The PDK used here is ASAP7 with modified .lib files: the timing, capacitance and power values were changed, while the .lef, .gds and wire RC files are unchanged. All results below are for the modified .lib, and differ from what the original PDK gives.

===== src/rtl/sw_debounce.sv =====
// Two-flop synchronizer plus per-bit stability counter for the slide-switch bus.
// Define SW_DEBOUNCE_GLITCH_CNT_EN to add the saturating glitch_cnt output.
module sw_debounce #(
  parameter int WIDTH         = 8,
  parameter int STABLE_CYCLES = 100000
) (
  input  logic             clk,
  input  logic             rst_n,
  input  logic [WIDTH-1:0] sw_raw,
  output logic [WIDTH-1:0] sw_clean,
  output logic [WIDTH-1:0] sw_rise,
  output logic [WIDTH-1:0] sw_fall,
  output logic             sw_changed
`ifdef SW_DEBOUNCE_GLITCH_CNT_EN
  ,
  output logic [7:0]       glitch_cnt
`endif
);

  localparam int CNT_W = $clog2(STABLE_CYCLES);
  localparam logic [CNT_W-1:0] CNT_MAX = CNT_W'(STABLE_CYCLES - 1);

  logic [WIDTH-1:0]            s1;
  logic [WIDTH-1:0]            s2;
  logic [WIDTH-1:0][CNT_W-1:0] cnt;
  logic [WIDTH-1:0][CNT_W-1:0] cnt_nxt;
  logic [WIDTH-1:0]            clean_nxt;
  logic [WIDTH-1:0]            rise_nxt;
  logic [WIDTH-1:0]            fall_nxt;
`ifdef SW_DEBOUNCE_GLITCH_CNT_EN
  logic                        abort_any;
`endif

  // A bit is accepted only after s2 has disagreed with sw_clean for STABLE_CYCLES edges in a row.
  always_comb begin
    cnt_nxt   = '0;
    clean_nxt = sw_clean;
    rise_nxt  = '0;
    fall_nxt  = '0;
`ifdef SW_DEBOUNCE_GLITCH_CNT_EN
    abort_any = 1'b0;
`endif
    for (int i = 0; i < WIDTH; i++) begin
      if (s2[i] != sw_clean[i]) begin
        if (cnt[i] == CNT_MAX) begin
          clean_nxt[i] = s2[i];
          rise_nxt[i]  = s2[i];
          fall_nxt[i]  = ~s2[i];
        end else begin
          cnt_nxt[i] = cnt[i] + CNT_W'(1);
        end
      end
`ifdef SW_DEBOUNCE_GLITCH_CNT_EN
      else if (cnt[i] != '0) begin
        abort_any = 1'b1;
      end
`endif
    end
  end

  always_ff @(posedge clk or negedge rst_n) begin
    if (!rst_n) begin
      s1         <= '0;
      s2         <= '0;
      cnt        <= '0;
      sw_clean   <= '0;
      sw_rise    <= '0;
      sw_fall    <= '0;
      sw_changed <= 1'b0;
    end else begin
      s1         <= sw_raw;
      s2         <= s1;
      cnt        <= cnt_nxt;
      sw_clean   <= clean_nxt;
      sw_rise    <= rise_nxt;
      sw_fall    <= fall_nxt;
      sw_changed <= |(rise_nxt | fall_nxt);
    end
  end

`ifdef SW_DEBOUNCE_GLITCH_CNT_EN
  // Saturates so a long burst of bounces cannot wrap back to a small count.
  always_ff @(posedge clk or negedge rst_n) begin
    if (!rst_n) begin
      glitch_cnt <= 8'd0;
    end else if (abort_any && glitch_cnt != 8'hFF) begin
      glitch_cnt <= glitch_cnt + 8'd1;
    end
  end
`endif

endmodule


===== config.mk =====
export PLATFORM = asap7
export DESIGN_NAME = sw_debounce
export DESIGN_NICKNAME = d
export VERILOG_FILES = /design/src/rtl/sw_debounce.sv
export SDC_FILE = /design/constraint.sdc
export NUM_CORES = 1
export LEC_CHECK = 0
export BUFFER_PORTS_ARGS = -buffer_cell BUFx2_ASAP7_75t_R
export CAP_MARGIN = 20
export CORE_MARGIN = 1
export CORE_UTILIZATION = 40
export CORNER = WC
export DETAILED_ROUTE_END_ITERATION = 10
export HOLD_SLACK_MARGIN = 15.0
export PLACE_DENSITY = 0.65
export SETUP_SLACK_MARGIN = 50.0
export SLEW_MARGIN = 5
export SYNTH_ARGS = -nofsm -noshare
export SYNTH_HDL_FRONTEND = slang
export SYNTH_SLANG_ARGS = --single-unit
export WC_NLDM_LIB_FILES = /design/modified/asap7sc7p5t_AO_RVT_SS_nldm_211120.lib /design/modified/asap7sc7p5t_INVBUF_RVT_SS_nldm_220122.lib /design/modified/asap7sc7p5t_OA_RVT_SS_nldm_211120.lib /design/modified/asap7sc7p5t_SIMPLE_RVT_SS_nldm_211120.lib /design/modified/asap7sc7p5t_SEQ_RVT_SS_nldm_220123.lib

===== constraint.sdc =====
# times in ps, capacitances in fF
create_clock -name clk -period 555 [get_ports clk]
set_input_delay 83.25 -clock clk [delete_from_list [all_inputs] [get_ports clk]]
set_output_delay 83.25 -clock clk [all_outputs]
set_load 3 [all_outputs]

===== asap7_excerpts/config.mk =====
# Some lines of asap7/config.mk
# A value set with ?= is a default, which the design's own settings replace.
export DONT_USE_CELLS          = *x1p*_ASAP7* *xp*_ASAP7*
export DONT_USE_CELLS          += SDF* ICG*
export MIN_ROUTING_LAYER       ?= M2
export MIN_CLK_ROUTING_LAYER   ?= M4
export MAX_ROUTING_LAYER       ?= M7

===== asap7_excerpts/tech.lef =====
# Some lines of asap7/lef/asap7_tech_1x_201209.lef
LAYER M2
  TYPE ROUTING ;
  DIRECTION HORIZONTAL ;
  WIDTH 0.018 ;
  PITCH 0.045 0.036 ;
END M2
LAYER M3
  TYPE ROUTING ;
  DIRECTION VERTICAL ;
  PITCH 0.036 ;
  WIDTH 0.018 ;
END M3
LAYER M4
  TYPE ROUTING ;
  DIRECTION HORIZONTAL ;
  PITCH 0.048 ;
  WIDTH 0.024 ;
END M4
LAYER M5
  TYPE ROUTING ;
  DIRECTION VERTICAL ;
  PITCH 0.048 ;
  WIDTH 0.024 ;
END M5
LAYER M6
  TYPE ROUTING ;
  DIRECTION HORIZONTAL ;
  PITCH 0.064 ;
  WIDTH 0.032 ;
END M6
LAYER M7
  TYPE ROUTING ;
  DIRECTION VERTICAL ;
  PITCH 0.064 ;
  WIDTH 0.032 ;
  TYPE ROUTING ;
  DIRECTION VERTICAL ;
END M7
# Some lines of asap7/lef/asap7sc7p5t_28_R_1x_220121a.lef
SITE asap7sc7p5t
  CLASS CORE ;
  SIZE 0.054 BY 0.270 ;
END asap7sc7p5t

===== asap7_excerpts/setRC.tcl =====
# Some lines of asap7/setRC.tcl
# kohm/um and fF/um, for estimates until the routed wires are extracted.
set_layer_rc -layer M2 -resistance 4.62311E-02 -capacitance 1.84542E-01
set_layer_rc -layer M3 -resistance 3.63251E-02 -capacitance 1.53955E-01
set_layer_rc -layer M4 -resistance 2.03083E-02 -capacitance 1.89434E-01
set_layer_rc -layer M5 -resistance 1.93005E-02 -capacitance 1.71593E-01
set_layer_rc -layer M6 -resistance 1.18619E-02 -capacitance 1.76146E-01
set_layer_rc -layer M7 -resistance 1.25311E-02 -capacitance 1.47030E-01
set_wire_rc -signal -resistance 3.23151E-02 -capacitance 1.73323E-01
set_wire_rc -clock -resistance 5.13971E-02 -capacitance 1.44549E-01

===== asap7_excerpts/modified/cells.lib =====
/* Modified .lib (not the original ASAP7 values) */
/* An excerpt, not the whole library; the values are the modified ones that the flow read. It holds,
   for a selection of cell families, the type with the most instances after synthesis (run 1). Some
   cells of the worst setup path after layout (run 1) are included. Delay tables are given for some
   arcs of that path, cut to the rows and columns near its slews and loads. Of an arc's conditions,
   only those that set its delay on the path are kept. Further tables are examples, with their first
   few index points only. Units and nominal conditions, the same in each file, are given once.
   Everything else is left out. */
/* /design/modified/asap7sc7p5t_AO_RVT_SS_nldm_211120.lib (modified) */
library (asap7sc7p5t_AO_RVT_SS_nldm_211120) {
  delay_model : table_lookup;
  capacitive_load_unit (1,ff);
  leakage_power_unit : "1pW";
  time_unit : "1ps";
  voltage_unit : "1V";
  input_threshold_pct_fall : 50;
  input_threshold_pct_rise : 50;
  nom_voltage : 0.63;
  output_threshold_pct_fall : 50;
  output_threshold_pct_rise : 50;
  slew_lower_threshold_pct_fall : 10;
  slew_lower_threshold_pct_rise : 10;
  slew_upper_threshold_pct_fall : 90;
  slew_upper_threshold_pct_rise : 90;
  lu_table_template (delay_template_7x7_x1) {
    variable_1 : input_net_transition;
    variable_2 : total_output_net_capacitance;
  }
  cell (AOI21x1_ASAP7_75t_R) {
    area : 0.11664;
    leakage_power () {
      value : 3074.91;
    }
    pin (Y) {
      direction : output;
      function : "(!A1 * !B) + (!A2 * !B)";
      max_capacitance : 23.04;
      timing () {
        related_pin : "A1";
        timing_sense : negative_unate;
        timing_type : combinational;
        cell_rise (delay_template_7x7_x1) {
          index_1 ("5, 10");
          index_2 ("0.36, 0.72, 1.44");
          values ( \
            "9.51516, 11.4571, 15.1963", \
            "10.4544, 12.4105, 16.2038" \
          );
        }
      }
    }
    pin (A1) {
      direction : input;
      capacitance : 0.844149;
    }
    pin (A2) {
      direction : input;
      capacitance : 0.725989;
    }
    pin (B) {
      direction : input;
      capacitance : 0.874407;
    }
  }
}
/* /design/modified/asap7sc7p5t_INVBUF_RVT_SS_nldm_220122.lib (modified) */
library (asap7sc7p5t_INVBUF_RVT_SS_nldm_211120) {
  lu_table_template (delay_template_7x7_x1) {
    variable_1 : input_net_transition;
    variable_2 : total_output_net_capacitance;
  }
  cell (BUFx2_ASAP7_75t_R) {
    area : 0.0729;
    leakage_power () {
      value : 2583.68;
    }
    pin (Y) {
      direction : output;
      function : "A";
      max_capacitance : 92.16;
      timing () {
        related_pin : "A";
        timing_sense : positive_unate;
        timing_type : combinational;
        cell_rise (delay_template_7x7_x1) {
          index_1 ("5, 10, 20");
          index_2 ("1.44, 2.88");
          values ( \
            "27.0919, 32.9723", \
            "29.1977, 35.1044", \
            "33.1857, 39.0391" \
          );
        }
      }
    }
    pin (A) {
      direction : input;
      capacitance : 0.420395;
    }
  }
  cell (INVx1_ASAP7_75t_R) {
    area : 0.04374;
    leakage_power () {
      value : 1541.6;
    }
    pin (Y) {
      direction : output;
      function : "!A";
      max_capacitance : 46.08;
      timing () {
        related_pin : "A";
        timing_sense : negative_unate;
        timing_type : combinational;
        cell_rise (delay_template_7x7_x1) {
          index_1 ("5, 10, 20");
          index_2 ("0.72, 1.44");
          values ( \
            "11.4264, 16.8168", \
            "13.4613, 18.8889", \
            "17.4915, 23.0331" \
          );
        }
      }
    }
    pin (A) {
      direction : input;
      capacitance : 0.613492;
    }
  }
}
/* /design/modified/asap7sc7p5t_OA_RVT_SS_nldm_211120.lib (modified) */
library (asap7sc7p5t_OA_RVT_SS_nldm_211120) {
  lu_table_template (delay_template_7x7_x1) {
    variable_1 : input_net_transition;
    variable_2 : total_output_net_capacitance;
  }
  cell (OAI21x1_ASAP7_75t_R) {
    area : 0.11664;
    leakage_power () {
      value : 4295.72;
    }
    pin (Y) {
      direction : output;
      function : "(!A1 * !A2) + (!B)";
      max_capacitance : 46.08;
      timing () {
        related_pin : "A1";
        timing_sense : negative_unate;
        timing_type : combinational;
        cell_rise (delay_template_7x7_x1) {
          index_1 ("5, 10, 20");
          index_2 ("0.72, 1.44, 2.88");
          values ( \
            "13.2986, 17.4137, 25.5174", \
            "14.5402, 18.6357, 26.7977", \
            "17.2026, 21.3084, 29.4854" \
          );
        }
      }
    }
    pin (A1) {
      direction : input;
      capacitance : 1.05909;
    }
    pin (A2) {
      direction : input;
      capacitance : 0.900598;
    }
    pin (B) {
      direction : input;
      capacitance : 1.20259;
    }
  }
}
/* /design/modified/asap7sc7p5t_SIMPLE_RVT_SS_nldm_211120.lib (modified) */
library (asap7sc7p5t_SIMPLE_RVT_SS_nldm_211120) {
  lu_table_template (delay_template_7x7_x1) {
    variable_1 : input_net_transition;
    variable_2 : total_output_net_capacitance;
  }
  power_lut_template (power_template_7x7_x1) {
    variable_1 : input_transition_time;
    variable_2 : total_output_net_capacitance;
  }
  cell (AND2x2_ASAP7_75t_R) {
    area : 0.08748;
    pin (Y) {
      direction : output;
      function : "(A * B)";
      max_capacitance : 92.16;
      timing () {
        related_pin : "B";
        timing_sense : positive_unate;
        timing_type : combinational;
        cell_rise (delay_template_7x7_x1) {
          index_1 ("10, 20, 40");
          index_2 ("1.44, 2.88");
          values ( \
            "22.2316, 26.4932", \
            "24.6468, 28.8967", \
            "29.3659, 33.5984" \
          );
        }
      }
    }
    pin (A) {
      direction : input;
      capacitance : 0.492246;
    }
    pin (B) {
      direction : input;
      capacitance : 0.539427;
    }
  }
  cell (AND3x1_ASAP7_75t_R) {
    area : 0.08748;
    leakage_power () {
      value : 2065.69;
    }
    pin (Y) {
      direction : output;
      function : "(A * B * C)";
      max_capacitance : 46.08;
      internal_power () {
        related_pin : "C";
        rise_power (power_template_7x7_x1) {
          index_1 ("5, 10");
          index_2 ("0.72, 1.44, 2.88");
          values ( \
            "0.0589628, 0.0611539, 0.0634069", \
            "0.0575557, 0.0596981, 0.0619487" \
          );
        }
      }
    }
    pin (A) {
      direction : input;
      capacitance : 0.603535;
    }
    pin (B) {
      direction : input;
      capacitance : 0.562246;
    }
    pin (C) {
      direction : input;
      capacitance : 0.561377;
    }
  }
  cell (NAND2x1_ASAP7_75t_R) {
    area : 0.08748;
    leakage_power () {
      value : 2366.17;
    }
    pin (Y) {
      direction : output;
      function : "(!A) + (!B)";
      max_capacitance : 46.08;
      timing () {
        related_pin : "A";
        timing_sense : negative_unate;
        timing_type : combinational;
        cell_rise (delay_template_7x7_x1) {
          index_1 ("5, 10, 20");
          index_2 ("0.72, 1.44");
          values ( \
            "14.6433, 19.2865", \
            "16.2518, 20.9348", \
            "19.7125, 24.3672" \
          );
        }
      }
      internal_power () {
        related_pin : "B";
        rise_power (power_template_7x7_x1) {
          index_1 ("5, 10");
          index_2 ("0.72, 1.44");
          values ( \
            "0.159479, 0.164467", \
            "0.152929, 0.159175" \
          );
        }
      }
    }
    pin (A) {
      direction : input;
      capacitance : 0.82316;
    }
    pin (B) {
      direction : input;
      capacitance : 0.822755;
    }
  }
  cell (NOR2x1_ASAP7_75t_R) {
    area : 0.08748;
    leakage_power () {
      value : 2218.15;
    }
    pin (Y) {
      direction : output;
      function : "(!A * !B)";
      max_capacitance : 46.08;
      timing () {
        related_pin : "A";
        timing_sense : negative_unate;
        timing_type : combinational;
        cell_rise (delay_template_7x7_x1) {
          index_1 ("5, 10");
          index_2 ("0.72, 1.44, 2.88");
          values ( \
            "12.2713, 16.3634, 24.4583", \
            "13.7076, 17.83, 25.9582" \
          );
        }
      }
    }
    pin (A) {
      direction : input;
      capacitance : 0.893195;
    }
    pin (B) {
      direction : input;
      capacitance : 0.907871;
    }
  }
  cell (OR3x1_ASAP7_75t_R) {
    area : 0.08748;
    leakage_power () {
      value : 2992.33;
    }
    pin (Y) {
      direction : output;
      function : "(A) + (B) + (C)";
      max_capacitance : 46.08;
    }
    pin (A) {
      direction : input;
      capacitance : 0.505245;
    }
    pin (B) {
      direction : input;
      capacitance : 0.470031;
    }
    pin (C) {
      direction : input;
      capacitance : 0.47051;
    }
  }
  cell (OR4x1_ASAP7_75t_R) {
    area : 0.10206;
    pin (Y) {
      direction : output;
      function : "(A) + (B) + (C) + (D)";
      max_capacitance : 46.08;
      timing () {
        related_pin : "B";
        timing_sense : positive_unate;
        timing_type : combinational;
        cell_fall (delay_template_7x7_x1) {
          index_1 ("40, 80");
          index_2 ("2.88, 5.76");
          values ( \
            "69.7708, 85.0036", \
            "77.1095, 92.3623" \
          );
        }
      }
      timing () {
        related_pin : "D";
        timing_sense : positive_unate;
        timing_type : combinational;
        cell_fall (delay_template_7x7_x1) {
          index_1 ("20, 40, 80, 160");
          index_2 ("1.44, 2.88");
          values ( \
            "60.0808, 69.2674", \
            "62.9876, 72.1669", \
            "68.0496, 77.2625", \
            "74.5785, 84.2035" \
          );
        }
      }
    }
    pin (A) {
      direction : input;
      capacitance : 0.509669;
    }
    pin (B) {
      direction : input;
      capacitance : 0.46909;
    }
    pin (C) {
      direction : input;
      capacitance : 0.465385;
    }
    pin (D) {
      direction : input;
      capacitance : 0.48295;
    }
  }
  cell (TIEHIx1_ASAP7_75t_R) {
    area : 0.04374;
    leakage_power () {
      value : 2.22318;
    }
    pin (H) {
      direction : output;
      function : "1";
    }
  }
  cell (XNOR2x2_ASAP7_75t_R) {
    area : 0.16038;
    pin (Y) {
      direction : output;
      function : "(A * B) + (!A * !B)";
      max_capacitance : 92.16;
      timing () {
        related_pin : "B";
        timing_sense : negative_unate;
        timing_type : combinational;
        when : "!A";
        cell_rise (delay_template_7x7_x1) {
          index_1 ("20, 40");
          index_2 ("1.44, 2.88");
          values ( \
            "55.6693, 61.8923", \
            "62.3623, 68.5959" \
          );
        }
      }
    }
    pin (A) {
      direction : input;
      capacitance : 0.956322;
    }
    pin (B) {
      direction : input;
      capacitance : 0.910318;
    }
  }
  cell (XOR2x2_ASAP7_75t_R) {
    area : 0.16038;
    leakage_power () {
      value : 5595.6;
    }
    pin (Y) {
      direction : output;
      function : "(A * !B) + (!A * B)";
      max_capacitance : 92.16;
    }
    pin (A) {
      direction : input;
      capacitance : 0.89809;
    }
    pin (B) {
      direction : input;
      capacitance : 0.955225;
    }
  }
}
/* /design/modified/asap7sc7p5t_SEQ_RVT_SS_nldm_220123.lib (modified) */
library (asap7sc7p5t_SEQ_RVT_SS_nldm_220123) {
  lu_table_template (delay_template_7x7) {
    variable_1 : input_net_transition;
    variable_2 : total_output_net_capacitance;
  }
  power_lut_template (passive_power_template_7x1) {
    variable_1 : input_transition_time;
  }
  cell (DFFASRHQNx1_ASAP7_75t_R) {
    area : 0.37908;
    leakage_power () {
      value : 9810.76;
    }
    pin (QN) {
      direction : output;
      function : "IQN";
      max_capacitance : 46.08;
      timing () {
        related_pin : "CLK";
        timing_sense : non_unate;
        timing_type : rising_edge;
        cell_fall (delay_template_7x7) {
          index_1 ("20, 40");
          index_2 ("1.44, 2.88, 5.76");
          values ( \
            "129.512, 148.829, 176.77", \
            "138.902, 158.232, 186.154" \
          );
        }
      }
    }
    pin (CLK) {
      direction : input;
      capacitance : 0.433982;
      internal_power () {
        when : "(!D * !RESETN * !SETN * !QN)";
        rise_power (passive_power_template_7x1) {
          index_1 ("5, 10, 20");
          values ( \
            "0.26109, 0.259156, 0.256093" \
          );
        }
      }
    }
    pin (D) {
      direction : input;
      capacitance : 0.527811;
    }
    pin (RESETN) {
      direction : input;
      capacitance : 0.704025;
    }
    pin (SETN) {
      direction : input;
      capacitance : 1.02641;
    }
    ff (IQN,IQNN) {
      clear : "!SETN";
      clocked_on : "CLK";
      next_state : "!D";
      preset : "!RESETN";
    }
  }
}

Results with the modified .lib:
; Word level (Yosys, flattened, before mapping)
; Cells that the tools add are included.
[totals]
reg_bits = 177
inputBits = 10
out_inout_bits = 25
[classes]
n_addsub = 8
n_eq_ne = 16
n_mux = 48
bitwise = 9
reduce_logical = 9
[ops]
columns = op, count
row1 = two-way mux 17 bit, 16
row2 = adder 17 x 1 -> 17 bit (second input constant), 8
row3 = == test 17 bit (second input constant), 8
row4 = two-way mux 1 bit, 32
row5 = AND reduction 2 bit, 8
row6 = != test 1 bit, 8
row7 = inverter 1 bit, 8
row8 = OR 8 bit, 1
row9 = OR reduction 8 bit, 1

; Depth between registers and ports, before layout
; Gate-level depths: netlist (run 1).
[depth]
word_depth = 5
depth_mapped = 7
mapped_depth_nobuf = 5

; Worst setup path after synthesis (run 1)
; No wires, ideal clock.
[synth_timing]
kind = reg-to-reg
startpoint = register cnt[17] (netlist name)
endpoint = register cnt[32] (netlist name)
arrival_ps = 519.6
required_ps = 510.6
setup_slack_ps = -8.9
stages_incl_launch_ff = 8
path_buffers = 2
path_cell_list = DFFASRHQNx1 OR5x1 BUFx3 OR5x1 BUFx6f OR4x1 XOR2x2 AND2x4
[synth_lines]
columns = item, line
row1 = start: declaration, 25  ; logic [WIDTH-1:0][CNT_W-1:0] cnt;
row2 = start signal: assignment, 73  ; cnt <= cnt_nxt;

; Cells and area after synthesis (run 1), for the excerpt's cell types
[synth_cells_by_type]
columns = cell, count, area_um2
row1 = DFFASRHQNx1, 177, 67.097
row2 = AND3x1, 112, 9.798
row3 = NAND2x1, 78, 6.823
row4 = INVx1, 74, 3.237
row5 = AND2x2, 40, 3.499
row6 = OR3x1, 37, 3.237
row7 = XOR2x2, 31, 4.972
row8 = OAI21x1, 26, 3.033
row9 = OR4x1, 23, 2.347
row10 = BUFx2, 18, 1.312
row11 = NOR2x1, 14, 1.225
row12 = XNOR2x2, 4, 0.642
row13 = AOI21x1, 4, 0.467
row14 = TIEHIx1, 1, 0.044
row15 = other types (13), 105, 11.154
row16 = total, 744, 118.885

; Slew, load and delay along the final worst setup path (run 1)
; With extracted wires. A load is pins plus wire; the timer also models wire resistance, so a delay can differ from the table's value at that load.
[layout_path_start]
kind = reg-to-reg
launch_clock_arrival_ps = 132.9
[layout_arcs]
columns = cell, arc, edge_in_out, wire_delay_in_ps, input_slew_ps, output_load_fF, arc_delay_ps, t_out_ps
row1 = DFFASRHQNx1, CLK->QN, rise->fall, 0.0, 28.8, 2.07, 142.0, 274.9
row2 = OR5x1, A->Y, fall->fall, 0.2, 71.2, 3.75, 87.4, 362.5
row3 = OR4x1, B->Y, fall->fall, 0.5, 54.5, 3.85, 77.3, 440.4
row4 = OR4x1, D->Y, fall->fall, 0.4, 51.7, 1.51, 64.9, 505.7
row5 = XNOR2x2, B->Y, fall->rise, 0.1, 29.2, 0.92, 56.5, 562.2
row6 = AND2x2, B->Y, rise->rise, 0.1, 19.5, 0.69, 22.3, 584.6
[layout_capture]
arrival_ps = 584.7
required_ps = 645.3
setup_slack_ps = 60.6

Results with the modified .lib:
==> flow_summary.json, run 1 <==
{
  "status": "finished clean",
  "grt_usage_pct": 6.52,
  "diodes": 0,
  "htree_levels": 4,
  "cp_max_fo": 6,
  "io_buffers": 34,
  "fin_area_um2": 143,
  "vias": 7427,
  "cp-start-kind": "flop",
  "place.gp.congestion": 0.518,
  "clockBufferDepth": 2,
  "leakagePower_nw": 2730,
  "worst_clock_skew_ps": 10.2,
  "drive_gt1_share_pct": 25.1,
  "insertion_delay_ps": 134,
  "initial_core_util_pct": 40.7,
  "rsz0062_at_grt": "no",
  "synth_top_area_share_pct": 56.4,
  "cts_tree": "built",
  "drc": 0,
  "synth_largest_area_cell": "DFFASRHQNx1",
  "worstSetupPathType": "reg -> reg",
  "ys_seq_area_share_pct": 56.4,
  "first_pass_iters": 4,
  "core_area_um2": 292,
  "layout.nets": 1038,
  "grt_pass1_vias": 6886,
  "synth_area_leaders": "DFFASRHQNx1, AND3x1, NAND2x1",
  "yosysUniqueCellTypes": 27,
  "drv_slew": 0,
  "hold_path_class": "in -> reg",
  "maxSlewHeadroom_pct": 45.4,
  "synthFlopType": "DFFASRHQNx1",
  "hpwl_um": 1340,
  "async_flop_share_pct": 100,
  "die_w_um": 19.2,
  "max_cap_viol_count": 0,
  "ant_nets": 0,
  "hold_viol": 0,
  "grt_pass1_wl_um": 3180,
  "cts_made_buffers": 17,
  "hold_slack_ps": 28.8,
  "worst_pin_slew_ps": 175,
  "io_pins": 35,
  "die_y_um": 19.2,
  "crit_arrival_ps": 585,
  "synth_area_per_cell_um2": 0.160,
  "dr.first_iter.drc_count": 246,
  "top_layer": "M5",
  "syn_to_final_growth_pct": 20.1,
  "wire_per_inst_um": 1.61,
  "yosysWarnings": 1,
  "report.final.setup_viol": 0,
  "setup_tns_ps": 0,
  "m4_length_um": 114,
  "min_period_ps": 494,
  "syn_inst": 744,
  "fmax_ghz": 2.02,
  "root_buffer": "BUFx4",
  "wl_m2_um": 796,
  "powerDensity_mw_per_mm2": 3310,
  "cts.clk_slew.worst_paths_ps": 29,
  "std_cell_rows": 63,
  "wl_um": 1880,
  "dpl_cell_area_um2": 134,
  "grt.overflow.total": 0,
  "dieArea_um2": 370,
  "cts.sinks": 177,
  "wl_m3_um": 932,
  "synth_seq_cells": 177,
  "required_ps": 645,
  "ir_drop_uv": 1670,
  "grt_max_degree": 54,
  "vias_per_cell": 6.36,
  "final_util_pct": 48.9,
  "min_period_over_period_pct": 89.1,
  "worstSetupEndpointType": "flop",
  "synth_area_um2": 119
}
==> per-layer routing <==
layer,vias to the layer above,global-route usage [%]
M6,0,0
M7,-,0
M1,2902,-
M4,35,1.75
M5,0,1.73
M3,234,12.9
M2,4256,15.7
==> repair_timing <==
item                       4_1_cts  5_1_grt
setup endpoints to repair        4        8
hold endpoints to repair        61        0
setup buffers                    4       11
hold buffers                    27        0
pin swaps                        0        3
==> critical path, cell delays in order, from the launching register on <==
cell	delay (ps)
DFFASRHQNx1	142
OR5x1	87
OR4x1	77
OR4x1	65
XNOR2x2	56
AND2x2	22
==> cells in the mapped netlist, types with 6 or more instances <==
cell	count
DFFASRHQNx1	177
AND3x1	112
NAND2x1	78
INVx1	74
AND2x2	40
OR3x1	37
OR2x2	33
XOR2x2	31
OAI21x1	26
OR4x1	23
AND4x1	22
OR5x1	21
BUFx2	18
NOR2x1	14
AND5x1	7
OA21x2	6
==> state kept, by name, indices dropped and copies added (netlist names) <==
signal	count
s1	8
cnt	136
sw_clean	8
s2	8
sw_rise	8
sw_fall	8
sw_changed	1
==> cell usage in the layout (no fill, tap or decap), types with 26 or more instances in the layout <==
master and n:
OR2x2 33, AND3x1 112, XOR2x2 31, AND2x2 40, TIEHIx1 177, BUFx2 59
OR3x1 37, INVx1 74, NAND2x1 78, OAI21x1 26, DFFASRHQNx1 177, BUFx3 49
==> worst paths after layout <==
check	cells past startpoint	endpoint	slack [ps]	startpoint
hold / removal	4	s1[6]	29	sw_raw[6]
setup reg to reg	5	cnt[16]	61	cnt[4]
hold reg to reg	1	s2[7]	89	s1[7]
max in group asynchronous	4	s2[6]	439	rst_n
setup / recovery	5	cnt[16]	61	cnt[4]
min in group asynchronous	4	cnt[131]	32	rst_n
==> report_power, final <==
group          internal (mW)  switching [mW]
logic                 0.0129          0.0234
clock network          0.100           0.113
registers              0.217         0.00281
==> through the flow <==
stage / setup slack, ps / total power [mW] / instances
2_1_floorplan: 11.9 / 0.250 / 920
3_3_place_gp: 57.3 / 0.262 / 1093
3_5_place_dp: 54.4 / 0.262 / 1093
4_1_cts: 50.3 / 0.477 / 1156
5_1_grt: 50.5 / 0.489 / 1167
6_report: 60.6 / 0.473 / 1167
==> cell type report <==
| class | instances | area (µm²) |
|---|---|---|
| fill | 1514 | 149 |
| sequential | 177 | 67.1 |
| multi-input combinational | 469 | 46.7 |
| timing repair buffer | 112 | 9.23 |
| tie | 177 | 7.74 |
| tap | 126 | 3.67 |
| clock buffer | 19 | 3.66 |
| inverter | 74 | 3.24 |
| clock inverter | 13 | 1.43 |
==> kinds of logic after synthesis <==
group	synth area share (%)
xor gates and xnor gates	5.16
buffers and inverters	4.24
DFF	56.4
AOI/OAI and AO/OA	3.88
and+or+nand+nor	30.2
other	0.0368
Note: power is estimated with default switching activity, not from simulation.
==> inputs of run 2 (changes only) <==
--- a/config.mk
+++ b/config.mk
@@ -8,11 +8,11 @@
 export BUFFER_PORTS_ARGS = -buffer_cell BUFx2_ASAP7_75t_R
 export CAP_MARGIN = 20
 export CORE_MARGIN = 1
-export CORE_UTILIZATION = 40
+export CORE_UTILIZATION = 35
 export CORNER = WC
 export DETAILED_ROUTE_END_ITERATION = 10
 export HOLD_SLACK_MARGIN = 15.0
-export PLACE_DENSITY = 0.65
+export PLACE_DENSITY = 0.59
 export SETUP_SLACK_MARGIN = 50.0
 export SLEW_MARGIN = 5
 export SYNTH_ARGS = -nofsm -noshare
Results with the modified .lib:
==> run 2 against run 1 <==
  * Sequential power about the same
  * Die area increased by 13%
  * Power increased by 0.57%
  * Critical path type unchanged
  * Critical endpoint is now cnt[116]
  * Largest power group unchanged
==> flow_summary.json, run 2 (same netlist as run 1, synthesis figures left out) <==
{
  "top_register": "cnt",
  "std_cell_rows": 67,
  "maxSlewHeadroom_pct": 42.3,
  "insertion_delay_ps": 135,
  "layout.nets": 1032,
  "root_buffer": "BUFx4",
  "worst_clock_skew_ps": 10.1,
  "leakagePower_nw": 2710,
  "cts.sinks": 177,
  "core_area_um2": 332,
  "vias_per_cell": 6.45,
  "cts.clk_slew.worst_paths_ps": 30,
  "ir_drop_uv": 1550,
  "cp-start-kind": "flop",
  "dr.first_iter.drc_count": 194,
  "grt_pass1_vias": 6784,
  "grt.overflow.total": 0,
  "fmax_ghz": 2.01,
  "wl_um": 1950,
  "drive_gt1_share_pct": 24.6,
  "final_util_pct": 42.9,
  "wire_per_inst_um": 1.67,
  "first_pass_iters": 4,
  "hold_viol": 0,
  "largest_reg_flops": 136,
  "crit_arrival_ps": 590,
  "grt_max_degree": 75,
  "max_cap_viol_count": 0,
  "grt_pass1_wl_um": 3230,
  "diodes": 0,
  "min_period_ps": 497,
  "worstSetupPathType": "reg -> reg",
  "io_pins": 35,
  "cts_tree": "built",
  "io_buffers": 34,
  "required_ps": 647,
  "die_w_um": 20.4,
  "drv_slew": 0,
  "die_y_um": 20.4,
  "final_cell_mix": "DFFASRHQNx1, TIEHIx1, AND3x1, NAND2x1, INVx1",
  "worst_pin_slew_ps": 185,
  "fin_area_um2": 143,
  "vias": 7540,
  "dpl_cell_area_um2": 134,
  "ant_nets": 0,
  "place.gp.congestion": 0.535,
  "worstSetupEndpointType": "flop",
  "hold_slack_ps": 25.8,
  "hold_path_class": "in -> reg",
  "clockBufferDepth": 2,
  "syn_to_final_growth_pct": 20.0,
  "setup_tns_ps": 0,
  "cp_max_fo": 7,
  "placed_cells": 1099,
  "status": "finished clean",
  "dieArea_um2": 417,
  "htree_levels": 4,
  "min_period_over_period_pct": 89.6,
  "report.final.setup_viol": 0,
  "powerDensity_mw_per_mm2": 3330,
  "rsz0062_at_grt": "yes",
  "hpwl_um": 1340,
  "stdcell_count": 1169,
  "drc": 0,
  "initial_core_util_pct": 35.8,
  "cts_made_buffers": 17,
  "grt_usage_pct": 5.91
}
-- run 2: stage by stage --
step	setup slack (ps)	power [mW]
floorplan	11.9	0.250
global placement	51.0	0.262
detailed placement	46.2	0.262
CTS	46.3	0.481
global route	47.3	0.493
finish	57.6	0.475
-- run 2: path summary, 6_finish.rpt --
| path | depth (start not counted) | endpoint | slack (ps) | startpoint |
|---|---|---|---|---|
| hold reg to reg | 1 | s2[7] | 91 | s1[7] |
| max in group asynchronous | 4 | cnt[95] | 431 | rst_n |
| setup reg to reg | 5 | cnt[116] | 58 | cnt[105] |
| min in group asynchronous | 4 | cnt[40] | 28 | rst_n |
| setup / recovery | 5 | cnt[116] | 58 | cnt[105] |
| hold / removal | 4 | s1[5] | 26 | sw_raw[5] |
-- run 2: final cells by class --
class	count	area, µm²
well taps	134	3.91
repair buffers	106	8.69
clock inverters	15	1.87
clock buffers	17	3.37
multi-input cells	469	46.7
inverters	74	3.24
flip-flops and latches	177	67.1
fillers	1640	190
tie cells	177	7.74
-- run 2: what timing repair did --
item	in CTS	in global routing
setup buffers	2	8
cloned	0	0
pin swaps	0	2
hold buffers	27	1
endpoints found under the hold margin	82	1
endpoints found under the setup margin	2	4
-- run 2: layer usage --
metal	wire [µm]	share of wire, %	global-route usage [%]
M5	29	1.5	1.31
M4	111	5.7	1.89
M3	966	49	11.5
M6	0	0	0
M2	846	43	14.3
M7	0	0	0
-- run 2: power by group --
part | leakage [nW] | internal [mW] | switching [mW] | total (mW)
clock | 148 | 0.0970 | 0.120 | 0.217
sequential | 821 | 0.217 | 0.00301 | 0.221
combinational | 1750 | 0.0129 | 0.0233 | 0.0379
-- run 2: critical path: stages (launching register included) --
cell and delay [ps]:
DFFASRHQNx1 141, OR5x1 73, OR5x1 92, OR3x1 61, XOR2x2 65, AND2x2 22
==> inputs of run 3 (changes only) <==
--- a/config.mk
+++ b/config.mk
@@ -7,12 +7,15 @@
 export LEC_CHECK = 0
 export BUFFER_PORTS_ARGS = -buffer_cell BUFx2_ASAP7_75t_R
 export CAP_MARGIN = 20
+export CELL_PAD_IN_SITES_DETAIL_PLACEMENT = 1
+export CELL_PAD_IN_SITES_GLOBAL_PLACEMENT = 1
 export CORE_MARGIN = 1
 export CORE_UTILIZATION = 35
 export CORNER = WC
 export DETAILED_ROUTE_END_ITERATION = 10
 export HOLD_SLACK_MARGIN = 15.0
-export PLACE_DENSITY = 0.59
+export MAX_ROUTING_LAYER = M5
+export PLACE_DENSITY = 0.67
 export SETUP_SLACK_MARGIN = 50.0
 export SLEW_MARGIN = 5
 export SYNTH_ARGS = -nofsm -noshare
Results with the modified .lib:
==> run 3 against run 2 <==
  * Count of clock-buffer cells in the layout is 2 higher
  * Final cell count about the same
  * Non-clock buffer count up 4
  * Fmax is 0.46% lower
  * Power is 3.4% lower
  * Critical path depth did not move
  * Die area unchanged
  * Core utilization is 0.13 points lower
  * Via count decreased by 1.2%
  * Register-to-register slack worse by 2 ps
  * Clock skew decreased by 1.3 ps
==> flow_summary.json, run 3 (same netlist as run 1, synthesis figures left out) <==
{
  "core_area_um2": 332,
  "worstSetupPathType": "reg -> reg",
  "drc": 0,
  "worst_slack_ps": 55.3,
  "wl_m2_um": 854,
  "m4_length_um": 106,
  "fmax_ghz": 2.00,
  "drv_slew": 0,
  "vias": 7448,
  "final_cell_mix": "DFFASRHQNx1, TIEHIx1, AND3x1, NAND2x1, INVx1",
  "wl_m3_um": 1070,
  "vias_per_cell": 6.37,
  "first_pass_iters": 4,
  "worstSetupEndpointType": "flop",
  "max_cap_viol_count": 0,
  "cp_max_fo": 7,
  "die_w_um": 20.4,
  "ir_drop_uv": 1460,
  "hpwl_um": 1450,
  "worst_clock_skew_ps": 8.71,
  "grt_usage_pct": 8.19,
  "fillerInstances": 2017,
  "grt.overflow.total": 0,
  "report.final.setup_viol": 0,
  "fin_area_um2": 142,
  "grt_max_degree": 65,
  "initial_core_util_pct": 35.8,
  "wl_um": 2070,
  "dr.first_iter.drc_count": 160,
  "pre_cts_slack_ps": 50.8,
  "cp-start-kind": "flop",
  "setup_tns_ps": 0,
  "clockBufferDepth": 2,
  "cts_made_buffers": 17,
  "drive_gt1_share_pct": 24.7,
  "cts.sinks": 177,
  "std_cell_rows": 67,
  "htree_levels": 4,
  "layout.nets": 1036,
  "hold_viol": 0,
  "powerDensity_mw_per_mm2": 3230,
  "rsz0062_at_grt": "yes",
  "largest_reg_flops": 136,
  "place.gp.congestion": 0.598,
  "grt_pass1_wl_um": 3410,
  "top_register": "cnt",
  "io_buffers": 34,
  "wire_per_inst_um": 1.77,
  "hold_path_class": "in -> reg",
  "die_y_um": 20.4,
  "cts_tree": "built",
  "leakagePower_nw": 2710,
  "crit_arrival_ps": 591,
  "maxSlewHeadroom_pct": 55.7,
  "worst_pin_slew_ps": 142,
  "io_pins": 35,
  "ant_nets": 0,
  "min_period_ps": 500,
  "grt_pass1_vias": 7241,
  "dpl_cell_area_um2": 134,
  "syn_to_final_growth_pct": 19.6,
  "status": "finished clean",
  "required_ps": 647,
  "root_buffer": "BUFx4",
  "min_period_over_period_pct": 90.0,
  "insertion_delay_ps": 134,
  "dieArea_um2": 417,
  "cts.clk_slew.worst_paths_ps": 29,
  "diodes": 0
}
[run 3: what timing repair did]
item / CTS / global route
gates cloned: 0 / 0
setup endpoints to repair: 4 / 6
setup buffers: 5 / 9
hold endpoints to repair: 72 / 0
hold buffers: 27 / 0
pin swaps: 1 / 2
[run 3: report_power, final]
part	leakage (nW)	internal [mW]	total (mW)	switching [mW]
sequential	821	0.217	0.221	0.00294
combinational	1760	0.0129	0.0381	0.0235
clock	128	0.0953	0.200	0.105
[run 3: layer usage]
layer	GRT usage [%]	vias to the layer above	share of wire, %
M7	-	-	0
M6	-	0	0
M5	1.82	0	2.0
M4	1.69	40	5.1
M3	13.0	209	52
M2	14.2	4306	41
M1	-	2893	-
[run 3: worst max-delay path, stage by stage, from the launching register on]
cell and delay, ps:
DFFASRHQNx1 136, OR5x1 76, OR5x1 96, OR3x1 62
XOR2x2 65, AND2x2 23
[run 3: per-stage QoR]
stage | cells | power (mW) | utilization (%) | hold slack, ps
2_1_floorplan | 920 | 0.250 | - | 44.8
3_3_place_gp | 1100 | 0.262 | 40.5 | 87.2
3_5_place_dp | 1100 | 0.262 | 40.5 | 87.4
4_1_cts | 1161 | 0.464 | 42.6 | 20.1
5_1_grt | 1170 | 0.476 | 42.8 | 15.8
6_report | 1170 | 0.459 | 42.8 | 27.5
[run 3: layout make-up]
| cell class | instances | area [µm²] | share of cell area, % |
|---|---|---|---|
| inverters | 74 | 3.24 | 2.28 |
| clock buffers | 19 | 3.66 | 2.57 |
| multi-input cells | 469 | 46.7 | 32.8 |
| repair buffers | 110 | 9.05 | 6.37 |
| flip-flops and latches | 177 | 67.1 | 47.2 |
| tie cells | 177 | 7.74 | 5.45 |
| well taps | 134 | 3.91 | 2.75 |
| clock inverters | 10 | 0.773 | 0.544 |
[run 3: final timing paths]
kind / from / to / slack (ps) / depth (start not counted)
max: cnt[106] / cnt[116] / 55 / 5
min: sw_raw[3] / s1[3] / 28 / 4
max reg2reg: cnt[106] / cnt[116] / 55 / 5
min reg2reg: s1[0] / s2[0] / 90 / 1
max in group asynchronous: rst_n / cnt[50] / 445 / 4
min in group asynchronous: rst_n / sw_rise[2] / 29 / 4
